$ cat src/rtl/uart_rx.sv
// rtl/uart_rx.sv - UART receiver: oversampled start/data/parity/stop recovery with majority-vote sampling
module uart_rx #(
    parameter int DATA_WIDTH = 8,
    parameter int PRESC_W    = 6
) (
    input  logic                  clk,
    input  logic                  rstn,
    input  logic                  RX_IN,
    input  logic [PRESC_W-1:0]    prescale,
    input  logic                  PAR_EN,
    input  logic                  PAR_TYP,
    output logic [DATA_WIDTH-1:0] P_DATA,
    output logic                  data_valid,
    output logic                  par_err,
    output logic                  stp_err
);

    localparam int BCW = (DATA_WIDTH > 1) ? $clog2(DATA_WIDTH) : 1;

    localparam logic [2:0] S_IDLE   = 3'd0;
    localparam logic [2:0] S_START  = 3'd1;
    localparam logic [2:0] S_DATA   = 3'd2;
    localparam logic [2:0] S_PARITY = 3'd3;
    localparam logic [2:0] S_STOP   = 3'd4;

    logic                  rx_meta_q, rx_s_q;
    logic [2:0]            state_q, state_d;
    logic [PRESC_W-1:0]    edge_q, edge_d;
    logic [BCW-1:0]        bit_q, bit_d;
    logic [PRESC_W-1:0]    presc_q, presc_d;
    logic                  par_en_q, par_en_d;
    logic                  par_typ_q, par_typ_d;
    logic [2:0]            samp_q, samp_d;
    logic [DATA_WIDTH-1:0] shift_q, shift_d;
    logic                  par_bad_q, par_bad_d;
    logic                  armed_q, armed_d;
    logic [DATA_WIDTH-1:0] pdata_q, pdata_d;
    logic                  dv_q, dv_d;
    logic                  pe_q, pe_d;
    logic                  se_q, se_d;

    logic [PRESC_W-1:0]    half;
    logic [PRESC_W-1:0]    last;
    logic                  edge_last;
    logic                  at_res;
    logic                  maj;

    always_comb begin
        half      = presc_q >> 1;
        last      = presc_q - PRESC_W'(1);
        edge_last = (edge_q == last);
        at_res    = (edge_q == half + PRESC_W'(2));
        maj       = (samp_q[0] & samp_q[1]) | (samp_q[0] & samp_q[2]) | (samp_q[1] & samp_q[2]);
    end

    always_comb begin
        state_d   = state_q;
        edge_d    = edge_last ? '0 : edge_q + PRESC_W'(1);
        bit_d     = bit_q;
        presc_d   = presc_q;
        par_en_d  = par_en_q;
        par_typ_d = par_typ_q;
        samp_d    = samp_q;
        shift_d   = shift_q;
        par_bad_d = par_bad_q;
        armed_d   = armed_q;
        pdata_d   = pdata_q;
        dv_d      = 1'b0;
        pe_d      = 1'b0;
        se_d      = 1'b0;

        // Three samples straddling mid-bit feed the majority vote
        if (edge_q == half - PRESC_W'(1)) samp_d[0] = rx_s_q;
        if (edge_q == half)               samp_d[1] = rx_s_q;
        if (edge_q == half + PRESC_W'(1)) samp_d[2] = rx_s_q;

        case (state_q)
            S_IDLE: begin
                edge_d    = '0;
                bit_d     = '0;
                par_bad_d = 1'b0;
                if (rx_s_q) armed_d = 1'b1;
                // A line stuck low after a framing error must go high before a new start counts
                if (!rx_s_q && armed_q) begin
                    state_d   = S_START;
                    edge_d    = PRESC_W'(1);
                    presc_d   = prescale;
                    par_en_d  = PAR_EN;
                    par_typ_d = PAR_TYP;
                    armed_d   = 1'b0;
                end
            end
            S_START: begin
                if (at_res && maj) begin
                    state_d = S_IDLE;
                    edge_d  = '0;
                end else if (edge_last) begin
                    state_d = S_DATA;
                end
            end
            S_DATA: begin
                if (at_res) shift_d = {maj, shift_q[DATA_WIDTH-1:1]};
                if (edge_last) begin
                    bit_d = bit_q + BCW'(1);
                    if (bit_q == BCW'(DATA_WIDTH - 1)) begin
                        bit_d   = '0;
                        state_d = par_en_q ? S_PARITY : S_STOP;
                    end
                end
            end
            S_PARITY: begin
                if (edge_last) begin
                    if (maj != ((^shift_q) ^ par_typ_q)) begin
                        pe_d      = 1'b1;
                        par_bad_d = 1'b1;
                    end
                    state_d = S_STOP;
                end
            end
            S_STOP: begin
                if (rx_s_q) armed_d = 1'b1;
                if (edge_last) begin
                    if (!maj) begin
                        se_d = 1'b1;
                    end else if (!par_bad_q) begin
                        pdata_d = shift_q;
                        dv_d    = 1'b1;
                    end
                    state_d = S_IDLE;
                end
            end
            default: begin
                state_d = S_IDLE;
                edge_d  = '0;
            end
        endcase
    end

    always_ff @(posedge clk or negedge rstn) begin
        if (!rstn) begin
            rx_meta_q <= 1'b1;
            rx_s_q    <= 1'b1;
        end else begin
            rx_meta_q <= RX_IN;
            rx_s_q    <= rx_meta_q;
        end
    end

    always_ff @(posedge clk or negedge rstn) begin
        if (!rstn) begin
            state_q   <= S_IDLE;
            edge_q    <= '0;
            bit_q     <= '0;
            presc_q   <= '0;
            par_en_q  <= 1'b0;
            par_typ_q <= 1'b0;
            samp_q    <= 3'b111;
            shift_q   <= '0;
            par_bad_q <= 1'b0;
            armed_q   <= 1'b0;
            pdata_q   <= '0;
            dv_q      <= 1'b0;
            pe_q      <= 1'b0;
            se_q      <= 1'b0;
        end else begin
            state_q   <= state_d;
            edge_q    <= edge_d;
            bit_q     <= bit_d;
            presc_q   <= presc_d;
            par_en_q  <= par_en_d;
            par_typ_q <= par_typ_d;
            samp_q    <= samp_d;
            shift_q   <= shift_d;
            par_bad_q <= par_bad_d;
            armed_q   <= armed_d;
            pdata_q   <= pdata_d;
            dv_q      <= dv_d;
            pe_q      <= pe_d;
            se_q      <= se_d;
        end
    end

    assign P_DATA     = pdata_q;
    assign data_valid = dv_q;
    assign par_err    = pe_q;
    assign stp_err    = se_q;

endmodule

$ cat config.mk
export PLATFORM = ihp-sg13g2
export DESIGN_NAME = uart_rx
export DESIGN_NICKNAME = d
export VERILOG_FILES = /design/src/rtl/uart_rx.sv
export SDC_FILE = /design/constraint.sdc
export NUM_CORES = 1
export LEC_CHECK = 0
export BUFFER_PORTS_ARGS = -buffer_cell sg13g2_buf_2
export CORE_UTILIZATION = 60
export DETAILED_ROUTE_END_ITERATION = 16
export PLACE_DENSITY = 0.9
export RECOVER_POWER = 50
export SLEW_MARGIN = 5
export SYNTH_ARGS = -nofsm -noshare
export SYNTH_HDL_FRONTEND = slang
export SYNTH_SLANG_ARGS = --single-unit
$ cat constraint.sdc
create_clock -name clk -period 4.5 [get_ports clk]
set_clock_uncertainty 0.2 [all_clocks]
set_input_delay 0.9 -clock clk [delete_from_list [all_inputs] [get_ports clk]]
set_output_delay 0.9 -clock clk [all_outputs]
set_load 0.02 [all_outputs]
==> results of run 1 <==
==> sequential cells by signal, indices dropped and copies added, names as in the netlist, 3 cells and up <==
signal and cells:
P_DATA 8, bit_q 3, edge_q 6, presc_q 6, samp_q 3, shift_q 8, state_q 3
==> Yosys cell counts, types with 5 or more instances <==
cell type	number
nor4_1	6
nand3_1	8
o21ai_1	18
and2_1	7
nand3b_1	6
nand2b_1	8
xor2_1	6
dfrbpq_1	46
nor2b_1	5
nor3_1	8
nand2_1	16
nor2_1	27
buf_1	9
a21oi_1	9
mux2_1	25
xnor2_1	18
inv_1	10
==> cell families after synthesis <==
logic type                count (synthesis)  synth area share, %
xor gates and xnor gates                 24                 7.49
AOI/OAI and AO/OA                        39                 8.55
DFF                                      46                 48.5
buffers and inverters                    26                 5.35
and+or+nand+nor                         103                 20.4
muxes                                    25                 9.76
==> placed cells by master, fill, tap and decap left out <==
master	Yosys	routed
nor2_1	27	27
mux2_1	25	25
buf_2	4	9
xor2_1	6	6
buf_4	0	9
nand3_1	8	8
dfrbpq_1	46	46
a221oi_1	4	4
buf_1	9	35
inv_1	10	12
nor2b_1	5	5
nor3_1	8	8
or2_1	1	1
and3_1	1	1
nor4_2	2	2
nor4_1	6	6
nand2_1	16	16
nand2b_1	8	8
and2_1	7	7
a21o_1	4	4
nand3b_1	6	6
and4_1	4	4
o21ai_1	18	18
a22oi_1	4	4
xnor2_1	18	18
nand4_1	4	4
a21oi_1	9	9
==> layout make-up <==
class	count	area [µm²]
timing repair buffer	44	336
clock inverter	2	10.9
fill	340	2330
inverter	10	54.4
sequential	46	2250
clock buffer	9	131
multi-input combinational	191	2150
==> power groups by stage <==
stage	logic (mW)	registers, mW	clock network (mW)
floorplan	0.378	0.704	0
global placement	0.414	0.729	0
detailed placement	0.426	0.731	0
CTS	0.430	0.723	0.167
global route	0.485	0.734	0.182
finish	0.432	0.724	0.162
==> through the flow <==
| step | instances | worst slack [ns] | total power [mW] | cell area [µm²] |
|---|---|---|---|---|
| CTS | 302 | 2.46 | 1.32 | 4950 |
| global placement | 291 | 2.28 | 1.14 | 4810 |
| floorplan | 263 | 2.85 | 1.08 | 4650 |
| detailed placement | 291 | 2.21 | 1.16 | 4810 |
| global route | 302 | 2.30 | 1.40 | 4930 |
| finish | 302 | 2.39 | 1.32 | 4930 |
==> final timing paths <==
check,from,depth (start not counted),to,slack [ns]
min,rx_meta_q$_DFF_PN1_,0,rx_s_q$_DFF_PN1_,0.004
min reg2reg,rx_meta_q$_DFF_PN1_,0,rx_s_q$_DFF_PN1_,0.004
max in group clk,edge_q[0]$_DFF_PN0_,9,bit_q[1]$_DFFE_PN0P_,2.52
min in group asynchronous,rstn,1,par_bad_q$_DFFE_PN0P_,0.76
max reg2reg,edge_q[0]$_DFF_PN0_,9,bit_q[1]$_DFFE_PN0P_,2.52
max,rstn,5,P_DATA[1]$_DFFE_PN0P_,2.39
==> layer usage <==
| layer | routed length (µm) | part of all wire, % |
|---|---|---|
| Metal5 | 0 | 0 |
| Metal4 | 304 | 4.3 |
| Metal3 | 3180 | 45 |
| Metal2 | 3630 | 51 |
==> summary.md, run 1 <==
| Metric | Value |
|---|---|
| Critical Path Max Stage Delay | `0.25 ns` |
| Register area share after synthesis | `48.5%` |
| Int Pwr | `932 µW` |
| Crit-path leading delay family | `buffers and inverters` |
| Crit share post-route | `46.8%` |
| Final Slew Violations | `0` |
| Synth Cell Area | `4650 µm²` |
| Post-CTS Setup Inserts | `0` |
| Port Buf Inserts | `21` |
| Die area | `15100 µm²` |
| Global Route Usage Sum | `6.93%` |
| WP buf/inv | `5` |
| Die Height | `123 µm` |
| Crit Path Category | `input pin to async pin` |
| Share of post-route cells with drive strength above 1 | `6.62%` |
| Antenna viol nets, final | `0` |
| CP Launch Type | `input pin` |
| Hpwl dp | `5470 µm` |
| Post-Syn Nets | `274` |
| Worst-margin pin slew | `0.261 ns` |
| Horiz. Die Dim | `123 µm` |
| Hold slack | `0.00428 ns` |
| CP required | `4.36 ns` |
| Well tap count | `0` |
| DR WL/cell | `23.6 µm` |
| Post-cts resize count | `0` |
| Min cycle time layout | `2.11 ns` |
| Max Freq | `475 MHz` |
| Clk Latency, worst-skew pair | `0.23 ns` |
| Top cells by area, synth | `dfrbpq_1 48%, mux2_1 9.8%, xnor2_1 5.6%` |
| Rows | `22` |
| Sequential share of power | `54.9%` |
| Critical Path Sink Type | `async pin` |
| GRT overflow | `0` |
| First-pass GRT wire length | `12200 µm` |
| Layout Utilization | `67.9%` |
| Initial detailed-routing violation count | `107` |
| Metal4 Track Usage GR | `0.0917%` |
| Global routing's busiest layer | `Metal2` |
| Synth area leader | `dfrbpq_1` |
| Post-synth top area share | `48.5%` |
| Vias per cell | `6.37` |
| Nets@finish | `313` |
| Starting density of the core | `64.0%` |
| Metal3 capacity usage during global routing | `10.4%` |
| Syn_area_per_cell | `17.7 µm²` |
| Clock sinks | `46` |
| Largest net degree at the start of global routing | `9` |
| Hold Crit Class | `flop to flop` |
| Clock slew at reported path FFs | `0.05 ns` |
| Power share of the clock group | `12.3%` |
| Max-fanout violation count | `0` |
| Core Box Area | `7260 µm²` |
| Slowest CP cell | `buf_1` |
| Worst-path maximum fanout | `8` |
| Synth cell types | `28` |
| Number of H-tree levels | `3` |
| Pre-antenna DRT Iters | `4` |
| RSZ-0062 raised after global routing | `no` |
| Logic pwr share | `32.8%` |
| Status | `completed` |
| Number of CTS-inserted buffers | `9` |
| Ys Warns | `1` |
| Synthesis-to-finish area growth | `6.09%` |
| Max Buffers Root-to-Sink | `2` |
| Max VDD drop | `1.85 mV` |
| # diodes | `0` |
| DR vias | `1923` |
| GP Congestion | `0.466` |
| CTS tree | `done` |
| CTS Hold Bufs | `0` |
| P_leak | `172 nW` |
| Most used DFF post-synth | `dfrbpq_1` |
| Metal2 Use GR | `18.2%` |
| Residual DRC count | `0` |
| Setup TNS | `0 ns` |
| Worst path cell trace | `buf_1 > buf_1 > buf_1 > buf_1 > buf_1` |
| Critical path arrival | `1.97 ns` |
| Final Setup Violations | `0` |
| Power density cells | `267 nW/µm²` |
| Post-Route WL | `7120 µm` |
| Antenna violations before repair | `0` |
| Max cap viols | `0` |
| # IOs | `22` |
| CP most frequent cell | `buf_1` |
| Vias in the first global route | `2008` |
| Root Driver | `buf_4` |
| Sw Ratio | `29.3%` |
| Psw | `386 µW` |
| Worst rel slew slack | `89.6%` |
| Synthesized flop and latch total | `46` |
| Final hold violations | `0` |
| Synth Instances | `263` |
(Power assumes the default switching activity.)
==> inputs of run 2 (changes only) <==
--- a/config.mk
+++ b/config.mk
@@ -6,9 +6,9 @@
 export NUM_CORES = 1
 export LEC_CHECK = 0
 export BUFFER_PORTS_ARGS = -buffer_cell sg13g2_buf_2
-export CORE_UTILIZATION = 60
+export CORE_UTILIZATION = 59
 export DETAILED_ROUTE_END_ITERATION = 16
-export PLACE_DENSITY = 0.9
+export PLACE_DENSITY = 0.89
 export RECOVER_POWER = 50
 export SLEW_MARGIN = 5
 export SYNTH_ARGS = -nofsm -noshare
==> constraint.sdc (replaced) <==
create_clock -name clk -period 2.1 [get_ports clk]
set_clock_uncertainty 0.2 [all_clocks]
set_input_delay 0.42 -clock clk [delete_from_list [all_inputs] [get_ports clk]]
set_output_delay 0.42 -clock clk [all_outputs]
set_load 0.02 [all_outputs]
==> summary.md, run 2 (synthesized netlist as in run 1, its figures left out) <==
| Metric | Value |
|---|---|
| Setup TNS | `0 ns` |
| Post-route cell area | `4990 µm²` |
| Crit share post-route | `87.4%` |
| Most common cell after layout, fill and taps aside | `dfrbpq_1` |
| Hold Crit Class | `input pin to flop` |
| Final hold violations | `0` |
| Worst-path maximum fanout | `7` |
| Final Slew Violations | `0` |
| Final Setup Violations | `0` |
| Global Route Usage Sum | `7.18%` |
| FF+latch area | `2250 µm²` |
| Vias per cell | `6.34` |
| Number of fill cells in the layout | `375` |
| Max cap viols | `0` |
| Root Driver | `buf_4` |
| Horiz. Die Dim | `124 µm` |
| First-pass GRT wire length | `12700 µm` |
| # IOs | `22` |
| Critical Path Sink Type | `flop` |
| Post-cts resize count | `0` |
| Min cycle time layout | `1.83 ns` |
| Max VDD drop | `5.00 mV` |
| Crit-path leading delay family | `simple AND/OR/NAND/NOR gates` |
| R2R depth | `8` |
| Vias in the first global route | `2052` |
| Clk Latency, worst-skew pair | `0.23 ns` |
| Reg-to-Reg Start | `presc_q[3]$_DFFE_PN0P_` |
| Core Box Area | `7680 µm²` |
| Most frequent cells in the layout | `46 x dfrbpq_1, 30 x buf_1, 27 x nor2_1` |
| DR vias | `1947` |
| Routed wl Metal4 | `263 µm` |
| RSZ-0062 raised after global routing | `no` |
| Hpwl dp | `5880 µm` |
| CP required | `1.99 ns` |
| Starting density of the core | `60.5%` |
| Nets@finish | `318` |
| Status | `completed` |
| Max Buffers Root-to-Sink | `2` |
| GRT overflow | `0` |
| R2r setup slk | `0.27 ns` |
| # diodes | `0` |
| Placed cell count | `295` |
| Hold slack | `0.101 ns` |
| P_leak | `195 nW` |
| Pre-antenna DRT Iters | `4` |
| Layout Utilization | `65.0%` |
| Rows | `23` |
| Number of H-tree levels | `3` |
| CP Launch Type | `flop` |
| Initial detailed-routing violation count | `123` |
| Critical path arrival | `1.73 ns` |
| Post-Route WL | `7500 µm` |
| Crit Path Category | `flop to flop` |
| WP buf/inv | `2` |
| Metal3 wire length | `3290 µm` |
| Crit. Startpoint | `presc_q[3]$_DFFE_PN0P_` |
| DR WL/cell | `24.4 µm` |
| Clock sinks | `46` |
| Placed cell area | `4840 µm²` |
| CTS Hold Bufs | `1` |
| Power density cells | `572 nW/µm²` |
| Port Buf Inserts | `21` |
| Well tap count | `0` |
| GP Congestion | `0.487` |
| Die area | `15300 µm²` |
| Clock slew at reported path FFs | `0.05 ns` |
| Antenna viol nets, final | `0` |
| Final Non-Filler Cells | `307` |
| Area of the multi-input gates | `2150 µm²` |
| WP depth | `8` |
| Critical Path Max Stage Delay | `0.23 ns` |
| Critical path endpoint | `bit_q[1]$_DFFE_PN0P_` |
| Share of post-route cells with drive strength above 1 | `9.45%` |
| Worst path cell trace | `nor4_2 > xnor2_1 > a221oi_1 > nor4_2 > buf_1 > buf_1 > nand3_1 > a221oi_1` |
| Max-fanout violation count | `0` |
| Post-CTS Setup Inserts | `0` |
| Residual DRC count | `0` |
| CTS tree | `done` |
| Hold_sp | `RX_IN` |
| Terminus of the critical flop-to-flop path | `bit_q[1]$_DFFE_PN0P_` |
| Worst rel slew slack | `89.1%` |
| Slowest CP cell | `dfrbpq_1` |
| Largest net degree at the start of global routing | `9` |
| Die Height | `124 µm` |
| Worst-margin pin slew | `0.273 ns` |
| Wire length on Metal2 | `3940 µm` |
| Synthesis-to-finish area growth | `7.42%` |
| Antenna violations before repair | `0` |
| Max Freq | `545 MHz` |
| Number of CTS-inserted buffers | `9` |
-- run 2: cell types whose count changed in the layout (fill, tap and decap cells not counted) --
cell | previous run | this run
buf_1 | 35 | 30
buf_2 | 9 | 18
dlygate4sd3_1 | 0 | 1
-- run 2: layout make-up --
cell class                      instances  share of cell area (%)
Clock inverter                          2                   0.218
Multi-Input combinational cell        191                    43.0
Inverter                               10                    1.09
Sequential cell                        46                    45.1
Clock buffer                            9                    2.62
Timing Repair Buffer                   49                    7.96
-- run 2: worst reg2reg max path, stage delays in order (launching register included) --
cell      delay (ns)
dfrbpq_1        0.23
nor4_2          0.22
xnor2_1         0.13
a221oi_1        0.13
nor4_2          0.17
buf_1           0.18
buf_1           0.16
nand3_1         0.11
a221oi_1        0.16
-- run 2: worst min-delay path by stage --
stage / endpoint / slack [ns] / depth (start not counted)
after floorplan: rx_s_q$_DFF_PN1_ / -0.02 / 0
after global placement: rx_s_q$_DFF_PN1_ / -0.02 / 0
after detailed placement: rx_s_q$_DFF_PN1_ / -0.01 / 0
after CTS: rx_meta_q$_DFF_PN1_ / 0.09 / 2
after global routing: rx_meta_q$_DFF_PN1_ / 0.09 / 2
final: rx_meta_q$_DFF_PN1_ / 0.10 / 2
-- run 2: report_power, final --
group / switching [mW] / total (mW) / internal [mW]
combinational: 0.532 / 0.951 / 0.418
sequential: 0.128 / 1.56 / 1.43
clock: 0.184 / 0.345 / 0.160
total: 0.845 / 2.85 / 2.01
-- run 2: layer usage --
layer	global-route usage (%)	part of all wire, %	vias up
Metal2	18.4	53	862
Metal5	0	0	-
Metal3	11.0	44	50
Metal4	0.308	3.5	0
Metal1	-	-	1035
-- run 2: through the flow --
stage	worst slack [ns]	power (mW)
finish	0.265	2.85
CTS	0.266	2.86
global route	0.130	3.03
detailed placement	0.276	2.51
floorplan	0.447	2.32
global placement	0.356	2.48
==> inputs of run 3 (changes only) <==
--- a/config.mk
+++ b/config.mk
@@ -6,10 +6,12 @@
 export NUM_CORES = 1
 export LEC_CHECK = 0
 export BUFFER_PORTS_ARGS = -buffer_cell sg13g2_buf_2
-export CORE_UTILIZATION = 59
+export CORE_UTILIZATION = 60
+export CTS_BUF_LIST = sg13g2_buf_4 sg13g2_buf_8
 export DETAILED_ROUTE_END_ITERATION = 16
-export PLACE_DENSITY = 0.89
+export PLACE_DENSITY = 0.9
 export RECOVER_POWER = 50
+export REMOVE_ABC_BUFFERS = 1
 export SLEW_MARGIN = 5
 export SYNTH_ARGS = -nofsm -noshare
 export SYNTH_HDL_FRONTEND = slang
==> summary.md, run 3 (synthesized netlist as in run 1, its figures left out) <==
| Metric | Value |
|---|---|
| Number of CTS-inserted buffers | `9` |
| Core Box Area | `7260 µm²` |
| Worst-margin pin slew | `0.286 ns` |
| Critical path arrival | `1.69 ns` |
| Rows | `22` |
| Clk Latency, worst-skew pair | `0.22 ns` |
| Critical Path Sink Type | `flop` |
| Min cycle time layout | `1.78 ns` |
| CP Launch Type | `flop` |
| GRT overflow | `0` |
| Post-Route WL | `7380 µm` |
| Power Total | `2.85 mW` |
| P_leak | `167 nW` |
| Final hold violations | `0` |
| RSZ-0062 raised after global routing | `no` |
| Power density cells | `571 nW/µm²` |
| Hold slack | `0.0951 ns` |
| Pre-antenna DRT Iters | `4` |
| GP Congestion | `0.533` |
| Final Slew Violations | `0` |
| DR WL/cell | `24.0 µm` |
| CP required | `2.01 ns` |
| Crit-path leading delay family | `simple AND/OR/NAND/NOR gates` |
| Max VDD drop | `8.96 mV` |
| Clock sinks | `46` |
| Most common cell after layout, fill and taps aside | `dfrbpq_1` |
| Nets@finish | `318` |
| Most frequent cells in the layout | `46 x dfrbpq_1, 31 x buf_1, 27 x nor2_1` |
| FF+latch area | `2250 µm²` |
| Antenna viol nets, final | `0` |
| Die Height | `123 µm` |
| Starting density of the core | `64.0%` |
| Area of the multi-input gates | `2150 µm²` |
| Hpwl dp | `5680 µm` |
| Worst rel slew slack | `88.6%` |
| Port Buf Inserts | `21` |
| Worst path cell trace | `nor4_2 > xnor2_1 > a221oi_1 > nor4_2 > and2_1 > mux2_1` |
| DR vias | `1973` |
| CTS tree | `done` |
| Status | `completed` |
| Global Route Usage Sum | `7.05%` |
| Root Driver | `buf_4` |
| Max cap viols | `0` |
| Vias in the first global route | `1986` |
| # IOs | `22` |
| Worst-path maximum fanout | `8` |
| Critical Path Max Stage Delay | `0.29 ns` |
| Initial detailed-routing violation count | `194` |
| Residual DRC count | `0` |
| Post-route cell area | `4990 µm²` |
| Share of post-route cells with drive strength above 1 | `9.12%` |
| Setup TNS | `0 ns` |
| Die area | `15100 µm²` |
| Max-fanout violation count | `0` |
| Largest net degree at the start of global routing | `9` |
| Number of H-tree levels | `3` |
| Vias per cell | `6.43` |
| Number of fill cells in the layout | `344` |
| Clock slew at reported path FFs | `0.04 ns` |
| Antenna violations before repair | `0` |
| Max Buffers Root-to-Sink | `2` |
| # diodes | `0` |
| Crit Path Category | `flop to flop` |
| Post-CTS Setup Inserts | `0` |
| WP buf/inv | `0` |
| First-pass GRT wire length | `12300 µm` |
| Crit share post-route | `84.7%` |
| Placed cell area | `4840 µm²` |
| Well tap count | `0` |
| CP most frequent cell | `nor4_2` |
| Horiz. Die Dim | `123 µm` |
| Hold Crit Class | `input pin to flop` |
| Slowest CP cell | `and2_1` |
| Synthesis-to-finish area growth | `7.38%` |
| Final Setup Violations | `0` |
| Max Freq | `562 MHz` |
-- run 3: cell count changes in the layout (fill, tap and decap cells not counted) --
| cell | change |
|---|---|
| buf_1 | +1 |
| buf_2 | -1 |
-- run 3: what timing repair did --
| action | CTS | global route |
|---|---|---|
| hold buffers | 1 | 0 |
| gates resized for setup | 0 | 0 |
| endpoints found under the hold margin | 1 | 0 |
-- run 3: path summary, 6_finish.rpt --
check	endpoint	startpoint	slack [ns]	cells after the start
max	P_DATA[0]$_DFFE_PN0P_	presc_q[3]$_DFFE_PN0P_	0.32	6
min reg2reg	data_valid$_DFF_PN0_	par_bad_q$_DFFE_PN0P_	0.11	1
max in group asynchronous	P_DATA[6]$_DFFE_PN0P_	rstn	0.95	3
min in group asynchronous	presc_q[3]$_DFFE_PN0P_	rstn	0.25	1
max reg2reg	P_DATA[0]$_DFFE_PN0P_	presc_q[3]$_DFFE_PN0P_	0.32	6
min	rx_meta_q$_DFF_PN1_	RX_IN	0.1	2
-- run 3: area by class of cell --
type                            count  area share, %
Inverter                           10           1.09
Timing Repair Buffer               49           7.92
Clock inverter                      2          0.218
Clock buffer                        9           2.62
Multi-Input combinational cell    191           43.0
Sequential cell                    46           45.1
-- run 3: stage by stage --
step	std cells	utilization, %	worst slack (ns)
floorplan	247	-	0.212
global placement	295	66.6	0.394
detailed placement	295	66.6	0.330
CTS	307	68.8	0.322
global route	307	68.7	0.158
finish	307	68.7	0.320
-- run 3: worst reg2reg max path, stage by stage (launching register included) --
cell and delay (ns):
dfrbpq_1 0.21, nor4_2 0.22, xnor2_1 0.14, a221oi_1 0.13
nor4_2 0.26, and2_1 0.29, mux2_1 0.21
-- run 3: power breakdown --
part           total [mW]  internal, mW  switching [mW]
clock               0.342         0.160           0.182
sequential           1.56          1.43           0.125
combinational       0.954         0.413           0.541
-- run 3: per-layer routing --
layer   GRT usage [%]  routed length, µm  vias up
Metal1              -                  -     1031
Metal2           18.7               3930      891
Metal3           10.5               3160       51
Metal4              0                288        0
Metal5              0                  0        -
